File: src/rtl/mem_stage_pkg.sv
// rtl/mem_stage_pkg.sv - memory-op and FSM encodings shared by the MEM stage.
package mem_stage_pkg;

    typedef enum logic [3:0] {
        MEM_NONE = 4'd0,
        MEM_LB   = 4'd1,
        MEM_LBU  = 4'd2,
        MEM_LH   = 4'd3,
        MEM_LHU  = 4'd4,
        MEM_LW   = 4'd5,
        MEM_SB   = 4'd6,
        MEM_SH   = 4'd7,
        MEM_SW   = 4'd8
    } mem_op_e;

    typedef enum logic [1:0] {
        ST_IDLE   = 2'd0,
        ST_ACCESS = 2'd1,
        ST_DONE   = 2'd2
    } state_e;

    function automatic logic op_is_load(input mem_op_e op);
        return op inside {MEM_LB, MEM_LBU, MEM_LH, MEM_LHU, MEM_LW};
    endfunction

    function automatic logic op_is_store(input mem_op_e op);
        return op inside {MEM_SB, MEM_SH, MEM_SW};
    endfunction

    function automatic logic op_misaligned(input mem_op_e op, input logic [1:0] addr_lo);
        return ((op inside {MEM_LH, MEM_LHU, MEM_SH}) && addr_lo[0]) ||
               ((op inside {MEM_LW, MEM_SW}) && (addr_lo != 2'b00));
    endfunction

endpackage

File: src/rtl/mem_stage_if.sv
// rtl/mem_stage_if.sv - data-RAM request/ack bus between the MEM stage and memory.
interface mem_stage_if;
    logic        ram_req;
    logic        ram_we;
    logic [3:0]  ram_sel;
    logic [31:0] ram_addr;
    logic [31:0] ram_wdata;
    logic [31:0] ram_rdata;
    logic        ram_ack;

    modport master (
        output ram_req, ram_we, ram_sel, ram_addr, ram_wdata,
        input  ram_rdata, ram_ack
    );

    modport slave (
        input  ram_req, ram_we, ram_sel, ram_addr, ram_wdata,
        output ram_rdata, ram_ack
    );
endinterface

File: src/rtl/mem_align.sv
// rtl/mem_align.sv - stateless load extension and store byte-lane steering (little-endian).
module mem_align
    import mem_stage_pkg::*;
(
    input  mem_op_e     op_i,
    input  logic [1:0]  addr_lo_i,
    input  logic [31:0] store_data_i,
    input  logic [31:0] rdata_i,
    output logic [3:0]  sel_o,
    output logic [31:0] wdata_o,
    output logic [31:0] load_data_o
);

    logic [7:0]  lane_byte;
    logic [15:0] lane_half;

    always_comb begin
        lane_byte   = rdata_i[{addr_lo_i, 3'b000} +: 8];
        lane_half   = addr_lo_i[1] ? rdata_i[31:16] : rdata_i[15:0];
        sel_o       = 4'b1111;
        wdata_o     = store_data_i;
        load_data_o = rdata_i;
        case (op_i)
            MEM_LB:  load_data_o = {{24{lane_byte[7]}}, lane_byte};
            MEM_LBU: load_data_o = {24'h0, lane_byte};
            MEM_LH:  load_data_o = {{16{lane_half[15]}}, lane_half};
            MEM_LHU: load_data_o = {16'h0, lane_half};
            MEM_SB: begin
                sel_o   = 4'b0001 << addr_lo_i;
                wdata_o = {4{store_data_i[7:0]}};
            end
            MEM_SH: begin
                sel_o   = addr_lo_i[1] ? 4'b1100 : 4'b0011;
                wdata_o = {2{store_data_i[15:0]}};
            end
            default: ;
        endcase
    end

endmodule

File: src/rtl/mem_stage.sv
// rtl/mem_stage.sv - MEM pipeline stage: issues RAM accesses, stalls until ack, aligns loads.
module mem_stage
    import mem_stage_pkg::*;
(
    input  logic        clk,
    input  logic        rst,
    input  logic [3:0]  mem_op,
    input  logic [31:0] mem_addr,
    input  logic [31:0] mem_store_data,
    input  logic [31:0] result_in,
    input  logic        write_reg_en_in,
    input  logic [4:0]  write_reg_addr_in,
    input  logic        write_hilo_en_in,
    input  logic [31:0] write_hi_data_in,
    input  logic [31:0] write_lo_data_in,
    mem_stage_if.master bus,
    output logic        mem_stall_request,
    output logic        addr_error,
    output logic [31:0] result_out,
    output logic        write_reg_en_out,
    output logic [4:0]  write_reg_addr_out,
    output logic        write_hilo_en_out,
    output logic [31:0] write_hi_data_out,
    output logic [31:0] write_lo_data_out
);

    state_e      state_q, state_d;
    logic [31:0] rdata_q;

    mem_op_e     op;
    logic        is_load, is_store, misaligned;
    logic [3:0]  align_sel;
    logic [31:0] align_wdata, load_data;

    assign op         = mem_op_e'(mem_op);
    assign is_load    = op_is_load(op);
    assign is_store   = op_is_store(op);
    assign misaligned = op_misaligned(op, mem_addr[1:0]);

    // Loads are extended from the captured word, so DONE sees stable data after ack drops.
    mem_align u_align (
        .op_i         (op),
        .addr_lo_i    (mem_addr[1:0]),
        .store_data_i (mem_store_data),
        .rdata_i      (rdata_q),
        .sel_o        (align_sel),
        .wdata_o      (align_wdata),
        .load_data_o  (load_data)
    );

    always_ff @(posedge clk) begin
        if (rst) begin
            state_q <= ST_IDLE;
            rdata_q <= 32'h0;
        end else begin
            state_q <= state_d;
            if (bus.ram_req && bus.ram_ack) begin
                rdata_q <= bus.ram_rdata;
            end
        end
    end

    always_comb begin
        state_d            = state_q;
        bus.ram_req        = 1'b0;
        bus.ram_we         = 1'b0;
        bus.ram_sel        = is_load ? 4'b1111 : align_sel;
        bus.ram_addr       = {mem_addr[31:2], 2'b00};
        bus.ram_wdata      = align_wdata;
        mem_stall_request  = 1'b0;
        addr_error         = 1'b0;
        result_out         = result_in;
        write_reg_en_out   = write_reg_en_in & ~is_store;
        write_reg_addr_out = write_reg_addr_in;
        write_hilo_en_out  = write_hilo_en_in;
        write_hi_data_out  = write_hi_data_in;
        write_lo_data_out  = write_lo_data_in;

        case (state_q)
            ST_IDLE: begin
                if (is_load || is_store) begin
                    if (misaligned) begin
                        addr_error        = 1'b1;
                        write_reg_en_out  = 1'b0;
                        write_hilo_en_out = 1'b0;
                    end else begin
                        bus.ram_req       = 1'b1;
                        mem_stall_request = 1'b1;
                        state_d           = bus.ram_ack ? ST_DONE : ST_ACCESS;
                    end
                end
            end
            ST_ACCESS: begin
                bus.ram_req       = 1'b1;
                mem_stall_request = 1'b1;
                if (bus.ram_ack) begin
                    state_d = ST_DONE;
                end
            end
            ST_DONE: begin
                state_d = ST_IDLE;
                if (is_load) begin
                    result_out = load_data;
                end
            end
            default: state_d = ST_IDLE;
        endcase

        bus.ram_we = bus.ram_req & is_store;

        if (rst) begin
            state_d            = ST_IDLE;
            bus.ram_req        = 1'b0;
            bus.ram_we         = 1'b0;
            bus.ram_sel        = 4'b0000;
            bus.ram_addr       = 32'h0;
            bus.ram_wdata      = 32'h0;
            mem_stall_request  = 1'b0;
            addr_error         = 1'b0;
            result_out         = 32'h0;
            write_reg_en_out   = 1'b0;
            write_reg_addr_out = 5'd0;
            write_hilo_en_out  = 1'b0;
            write_hi_data_out  = 32'h0;
            write_lo_data_out  = 32'h0;
        end
    end

endmodule

File: src/flat_wrapper.sv
// flat-port wrapper written by rule: the top's interface ports become plain ports
module mem_stage_flat import mem_stage_pkg::*;
  (clk, rst, mem_op, mem_addr, mem_store_data, result_in, write_reg_en_in, write_reg_addr_in, write_hilo_en_in, write_hi_data_in, write_lo_data_in, mem_stall_request, addr_error, result_out, write_reg_en_out, write_reg_addr_out, write_hilo_en_out, write_hi_data_out, write_lo_data_out, bus_ram_req, bus_ram_we, bus_ram_sel, bus_ram_addr, bus_ram_wdata, bus_ram_rdata, bus_ram_ack);
  mem_stage_if bus_i ();
  input  logic clk;
  input  logic rst;
  input  logic [3:0] mem_op;
  input  logic [31:0] mem_addr;
  input  logic [31:0] mem_store_data;
  input  logic [31:0] result_in;
  input  logic write_reg_en_in;
  input  logic [4:0] write_reg_addr_in;
  input  logic write_hilo_en_in;
  input  logic [31:0] write_hi_data_in;
  input  logic [31:0] write_lo_data_in;
  output logic mem_stall_request;
  output logic addr_error;
  output logic [31:0] result_out;
  output logic write_reg_en_out;
  output logic [4:0] write_reg_addr_out;
  output logic write_hilo_en_out;
  output logic [31:0] write_hi_data_out;
  output logic [31:0] write_lo_data_out;
  output wire logic [$bits(bus_i.ram_req)-1:0] bus_ram_req;
  output wire logic [$bits(bus_i.ram_we)-1:0] bus_ram_we;
  output wire logic [$bits(bus_i.ram_sel)-1:0] bus_ram_sel;
  output wire logic [$bits(bus_i.ram_addr)-1:0] bus_ram_addr;
  output wire logic [$bits(bus_i.ram_wdata)-1:0] bus_ram_wdata;
  input wire logic [$bits(bus_i.ram_rdata)-1:0] bus_ram_rdata;
  input wire logic [$bits(bus_i.ram_ack)-1:0] bus_ram_ack;
  assign bus_ram_req = bus_i.ram_req;
  assign bus_ram_we = bus_i.ram_we;
  assign bus_ram_sel = bus_i.ram_sel;
  assign bus_ram_addr = bus_i.ram_addr;
  assign bus_ram_wdata = bus_i.ram_wdata;
  assign bus_i.ram_rdata = bus_ram_rdata;
  assign bus_i.ram_ack = bus_ram_ack;
  mem_stage u_core (.clk(clk), .rst(rst), .mem_op(mem_op), .mem_addr(mem_addr), .mem_store_data(mem_store_data), .result_in(result_in), .write_reg_en_in(write_reg_en_in), .write_reg_addr_in(write_reg_addr_in), .write_hilo_en_in(write_hilo_en_in), .write_hi_data_in(write_hi_data_in), .write_lo_data_in(write_lo_data_in), .bus(bus_i), .mem_stall_request(mem_stall_request), .addr_error(addr_error), .result_out(result_out), .write_reg_en_out(write_reg_en_out), .write_reg_addr_out(write_reg_addr_out), .write_hilo_en_out(write_hilo_en_out), .write_hi_data_out(write_hi_data_out), .write_lo_data_out(write_lo_data_out));
endmodule
File: config.mk
export PLATFORM = asap7
export DESIGN_NAME = mem_stage_flat
export DESIGN_NICKNAME = d
export VERILOG_FILES = /design/src/rtl/mem_stage_pkg.sv /design/src/rtl/mem_stage_if.sv /design/src/rtl/mem_align.sv /design/src/rtl/mem_stage.sv /design/src/flat_wrapper.sv
export SDC_FILE = /design/constraint.sdc
export NUM_CORES = 1
export LEC_CHECK = 0
export BUFFER_PORTS_ARGS = -buffer_cell BUFx2_ASAP7_75t_R
export CAP_MARGIN = 20
export CORE_AREA = 3 3 15.9 16.1
export CORNER = BC
export CTS_CLUSTER_SIZE = 16
export DETAILED_ROUTE_END_ITERATION = 8
export DIE_AREA = 0 0 18.9 19.1
export PLACE_DENSITY_LB_ADDON = 0.25
export SYNTH_ARGS = -nofsm -noshare
export SYNTH_HDL_FRONTEND = slang
export SYNTH_SLANG_ARGS = --single-unit
File: constraint.sdc
# times in ps, capacitances in fF
create_clock -name clk -period 195 [get_ports clk]
set_input_delay 9.75 -clock clk [delete_from_list [all_inputs] [get_ports clk]]
set_output_delay 9.75 -clock clk [all_outputs]
set_load 2 [all_outputs]
==> impl_metrics.tcl, run 1 <==
set metrics [dict create \
    wirelength_um 3340 \
    switchingPower_uw 367 \
    path_class "register to output port" \
    drtIter0Drc 158 \
    start_util_pct 38.7 \
    cp-end-kind "output port" \
    period_needed_ps 232 \
    grt_pass1_vias 6543 \
    stdcell_count 1058 \
    drive_gt1_share_pct 80.6 \
    num_vias 7116 \
    routedWlPerCell_um 3.15 \
    layout-area-overhead-vs-synth_pct 54.0 \
    crit_fanout 7 \
    fmax_mhz 4300 \
    power_frac_comb_pct 53.3 \
    cts_made_buffers 5 \
    pwr-share-seq_pct 27.0 \
    nets 1170 \
    leakage_nw 70.1 \
    dieArea_sq_um 361 \
    finalSetupViolations 35 \
    netlist_instances 587 \
    worst_slack_ps -37.4 \
    final_util_pct 59.6 \
    yosys_register_bits 34 \
    ys_warn_count 1 \
    design.core.area_sq_um 163 \
    start_kind "register" \
    cp.required_ps 185 \
    cpPeakStageDelay_ps 39 \
    pin_count 381 \
    grt.overflow.total 0 \
    die_h_um 19.1 \
    route.m4.wl_um 663 \
    rsz0062_at_grt "true" \
    fin_skew_ps 1.82 \
    dpl.cell_count 1037 \
    sw_frac_of_total_pct 32.6 \
    grt_usage_pct 10.4 \
    cts_root_buffer "BUFx4" \
    yosysSeqAreaShare_pct 15.7 \
    internal_power_uw 758 \
    htreeDepth 2 \
    wl_m2_um 967 \
    clk_latency_ps 41 \
    maxSlewViolCount 0 \
    path_cells "AND2x2 > AO21x1 > OR5x1 > NAND3x1 > BUFx6f > OA21x2 > BUFx6f" \
    clk_pin_slew_ps 17 \
    grt_pass1_wl_um 4530 \
    clock-sinks 34 \
    wl_m3_um 1340 \
    avgViaCountPerCell 6.73 \
    ys_types 32 \
    cp_slowest_cell "DFFHQNx1" \
    p_clk_share_pct 19.7 \
    slew_headroom_pct 45.7 \
    cts_tree "done" \
    dpl_cell_area_sq_um 92.6 \
    drc 0 \
    place_congestion 0.585 \
    outcome "finished, violations left" \
    netlist_area_sq_um 63.1 \
    cts_max_path_buffers 2 \
    pre_cts_ws_ps 3.07 \
    hp-class "primary input to register" \
    worstMarginPinSlew_ps 174 \
    p_per_area_nw_per_um2 11600 \
    hold_viol 0 \
    dr.pass1.iters 4 \
    worst_path_most_repeated_cell "BUFx6f" \
    fin_tns_setup_ps -859 \
    violations "setup timing" \
    timing.final.crit_share_pct 119 \
    fin_area_sq_um 97.2 \
    avgSynthCellArea_sq_um 0.107 \
    critPathArrivalTime_ps 223 \
    diodes 0 \
    row_count 47 \
    dp_hpwl_um 2900 \
    final_antenna_net_count 0 \
    portBuffers 378 \
    maxCapViolations 0 \
    die_width_um 18.9 \
    ir_drop_uv 3940 \
    grt_max_degree 144 \
]
critical path: cells and delay by family (launching register included):
kind,cells,cell delay [ps]
buf+inv,2,32
simple gates,3,74
flops,1,39
compound gates,2,35
stage by stage:
stage	total power, mW	hold slack [ps]
after CTS	1.12	2.43
after floorplan	0.661	16.5
final	1.13	2.51
after global placement	0.882	30.7
after global routing	1.16	1.28
after detailed placement	0.884	31.0
cell usage after synthesis:
library cell	n	area (sq um)
AO21x1	39	3.41
NOR2x1	53	4.64
NAND3x1	3	0.481
TIELOx1	1	0.0437
AOI211x1	9	1.57
NAND2x2	1	0.146
DFFHQNx1	34	9.91
AO21x2	29	2.96
OR4x1	5	0.510
AND3x1	6	0.525
OAI21x1	12	1.40
BUFx3	7	0.612
OR2x2	9	0.787
BUFx4f	2	0.233
INVx1	9	0.394
AO211x2	1	0.233
INVx3	1	0.0729
XOR2x2	1	0.160
OR5x1	1	0.117
AND5x2	1	0.292
AOI21x1	1	0.117
OA211x2	42	4.90
OR3x1	4	0.350
NAND2x1	3	0.262
AO31x2	1	0.233
AND5x1	1	0.117
BUFx6f	7	1.02
INVx2	2	0.117
BUFx2	46	3.35
OA21x2	86	8.78
OAI22x1	8	1.17
AND2x2	162	14.2
cells in the final DEF, fill, tap and decap left out, types with 6 or more instances in the layout:
master | Yosys | final
NOR2x1 | 53 | 53
BUFx6f | 7 | 38
BUFx2 | 46 | 347
AO21x1 | 39 | 39
OA211x2 | 42 | 42
AND3x1 | 6 | 6
DFFHQNx1 | 34 | 34
OR2x2 | 9 | 9
AO21x2 | 29 | 29
OAI21x1 | 12 | 12
AOI211x1 | 9 | 9
OA21x2 | 86 | 86
BUFx3 | 7 | 44
OAI22x1 | 8 | 8
INVx1 | 9 | 6
AND2x2 | 162 | 161
flip-flops by register name, indices dropped and copies added (netlist names):
signal and cells:
u_core.rdata_q 32, u_core.state_q 2
final cells by class:
class	count	area, sq um
Fill cell	928	65.9
Tie cell	2	0.0875
Multi-Input combinational cell	479	47.7
Clock buffer	7	0.977
Sequential cell	34	9.91
Inverter	12	0.642
Tap cell	94	2.74
Timing Repair Buffer	430	35.1
cells by family after synthesis:
group	after synthesis	share of synthesized area, %
AND/OR/NAND/NOR	249	35.5
buffers and inverters	74	9.20
flip-flops	34	15.7
other	1	0.0693
AO/OA/AOI/OAI	228	39.3
XOR/XNOR	1	0.254
power groups by stage:
stage / Clock, mW / Combinational (mW) / Sequential (mW)
finish: 0.222 / 0.599 / 0.304
global route: 0.230 / 0.623 / 0.305
CTS: 0.223 / 0.588 / 0.304
detailed placement: 0 / 0.570 / 0.313
global placement: 0 / 0.569 / 0.313
floorplan: 0 / 0.350 / 0.312
final timing paths:
path,startpoint,cells past startpoint,to,slack (ps)
setup / recovery,u_core.rdata_q[31],7,result_out[27],-37
hold / removal,bus_ram_rdata[2],3,u_core.rdata_q[2],3
setup reg to reg,u_core.state_q[0],6,u_core.rdata_q[8],27
hold reg to reg,u_core.rdata_q[16],2,u_core.rdata_q[16],58
routing by layer:
layer  vias to the layer above  GRT usage (%)  part of all wire [%]
M2                        3583           17.3                    29
M7                           -              0                     0
M3                         580           18.3                    40
M4                         192           9.98                    20
M6                           0              0                     0
M5                           0           6.27                    11
M1                        2761              -                     -
what timing repair did:
item | CTS | global route
pin swaps | 11 | 9
hold endpoints to repair | 1 | 0
cloned | 1 | 5
hold buffers | 2 | 0
resized for setup | 43 | 31
endpoints found under the setup margin | 32 | 32
setup buffers | 3 | 3
No activity file was read; power rests on OpenSTA's default activity.
==> run 2, diff against run 1 <==
Settings changed: SETUP_SLACK_MARGIN set to 2.0.
==> impl_metrics.tcl, run 2 (synthesis gave the netlist of run 1 again) <==
set metrics [dict create \
    grt_max_degree 144 \
    r2r_setup_slack_ps 24 \
    path_class "register to output port" \
    sw_frac_of_total_pct 32.6 \
    crit_family "simple AND/OR/NAND/NOR gates" \
    final_util_pct 59.7 \
    worst_path_most_repeated_cell "BUFx6f" \
    maxCapViolations 0 \
    power_frac_comb_pct 53.3 \
    fin_skew_ps 1.69 \
    crit_end "result_out[27]" \
    grt.overflow.total 0 \
    pin_count 381 \
    crit_start "u_core.rdata_q[31]" \
    cp_slowest_cell "DFFHQNx1" \
    cts_made_buffers 5 \
    drtIter0Drc 132 \
    num_vias 7077 \
    row_count 47 \
    start_kind "register" \
    grt_pass1_wl_um 4530 \
    r2r_start "u_core.state_q[0]" \
    r2r-end "u_core.rdata_q[8]" \
    critPathBufInv 2 \
    clk_pin_slew_ps 17 \
    cts_root_buffer "BUFx4" \
    rsz0062_at_grt "true" \
    avgViaCountPerCell 6.67 \
    clock-sinks 34 \
    maxSlewViolCount 0 \
    nFillCells 938 \
    violations "setup timing" \
    finalSetupViolations 32 \
    grt_usage_pct 10.4 \
    start_util_pct 38.7 \
    rr_worst_depth 7 \
    diodes 0 \
    drc 0 \
    min_path_cells 3 \
    ir_drop_uv 3960 \
    dpl_cell_area_sq_um 92.6 \
    drive_gt1_share_pct 80.7 \
    crit_fanout 7 \
    slew_headroom_pct 56.8 \
    worst-path-stages 7 \
    hp-class "primary input to register" \
    nets 1173 \
    outcome "finished, violations left" \
    wirelength_um 3330 \
    die_h_um 19.1 \
    p_per_area_nw_per_um2 11600 \
    dp_hpwl_um 2900 \
    portBuffers 378 \
    cp.required_ps 185 \
    clk_latency_ps 41 \
    dpl.cell_count 1037 \
    switchingPower_uw 367 \
    dr.pass1.iters 4 \
    cp-end-kind "output port" \
    pwr-share-seq_pct 27.0 \
    internal_power_uw 759 \
    whs_ps 2.47 \
    grt_pass1_vias 6543 \
    leakage_nw 70.2 \
    cts_max_path_buffers 2 \
    htreeDepth 2 \
    stdcell_count 1061 \
    largest_reg_flops 32 \
    cts_tree "done" \
    die_width_um 18.9 \
    hold_viol 0 \
    worstMarginPinSlew_ps 138 \
    place_congestion 0.585 \
    cpPeakStageDelay_ps 38 \
    final_common_cell "BUFx2" \
    layout-area-overhead-vs-synth_pct 54.2 \
    top_regs "u_core.rdata_q (32), u_core.state_q (2)" \
    layout_common_cells "348 x BUFx2, 162 x AND2x2, 86 x OA21x2, 53 x NOR2x1, 47 x BUFx3" \
    top_register "u_core.rdata_q" \
    worst_slack_ps -37.5 \
    critPathArrivalTime_ps 223 \
    path_cells "AND2x2 > AO21x1 > OR5x1 > NAND3x1 > BUFx6f > OA21x2 > BUFx6f" \
    final_antenna_net_count 0 \
    fin_area_sq_um 97.3 \
    timing.final.crit_share_pct 119 \
    pre_cts_ws_ps 3.07 \
    fmax_mhz 4300 \
    dieArea_sq_um 361 \
    period_needed_ps 232 \
    design.core.area_sq_um 163 \
    routedWlPerCell_um 3.14 \
    p_clk_share_pct 19.7 \
]
-- run 2: cell count changes in the layout (fill, tap and decap cells not counted) --
cell	delta
AND2x2	+1
BUFx6f	-1
AND2x4	-1
BUFx3	+3
INVx2	-1
INVx3	+1
BUFx2	+1
-- run 2: metrics by stage --
stage | power [mW] | setup TNS (ps)
2_1_floorplan | 0.661 | 0
4_1_cts | 1.12 | -897
5_1_grt | 1.16 | -1062
3_3_place_gp | 0.882 | 0
3_5_place_dp | 0.884 | 0
6_report | 1.13 | -865
-- run 2: tightest hold or removal path: cells and delay by family --
kind            cells  cell delay [ps]
buf+inv             1               10
compound gates      2               37
-- run 2: power groups by stage --
stage               Combinational [mW]  Sequential (mW)  Clock [mW]
floorplan                        0.350            0.312           0
global placement                 0.569            0.313           0
detailed placement               0.570            0.313           0
CTS                              0.588            0.304       0.223
global route                     0.625            0.305       0.230
finish                           0.600            0.304       0.222
-- run 2: what timing repair did --
item | in CTS | in global routing
hold endpoints to repair | 1 | 0
pin swaps | 11 | 8
setup endpoints to repair | 32 | 33
hold buffers | 2 | 0
setup buffers | 3 | 6
gates cloned | 1 | 5
gates resized for setup | 43 | 29
-- run 2: worst min-delay path by stage --
stage	slack [ps]	endpoint	start
detailed placement	31	u_core.state_q[0]	bus_ram_ack
global route	1	u_core.rdata_q[2]	bus_ram_rdata[2]
CTS	2	u_core.rdata_q[30]	bus_ram_rdata[30]
finish	2	u_core.rdata_q[2]	bus_ram_rdata[2]
floorplan	17	u_core.state_q[0]	bus_ram_ack
global placement	31	u_core.state_q[0]	bus_ram_ack
-- run 2: routing by layer --
layer	track usage (%)	vias to the layer above	share of wire, %	wire (um)
M1	-	2767	-	-
M2	17.3	3541	29	963
M3	18.3	573	40	1340
M4	9.98	196	20	665
M5	6.27	0	11	361
M6	0	0	0	0
M7	0	-	0	0
-- run 2: layout make-up --
class,instances,area (sq um),share of cell area [%]
Clock buffer,7,0.977,1.00
Inverter,12,0.656,0.674
Multi-Input combinational cell,479,47.6,48.9
Sequential cell,34,9.91,10.2
Tap cell,94,2.74,2.82
Tie cell,2,0.0875,0.0899
Timing Repair Buffer,433,35.3,36.3
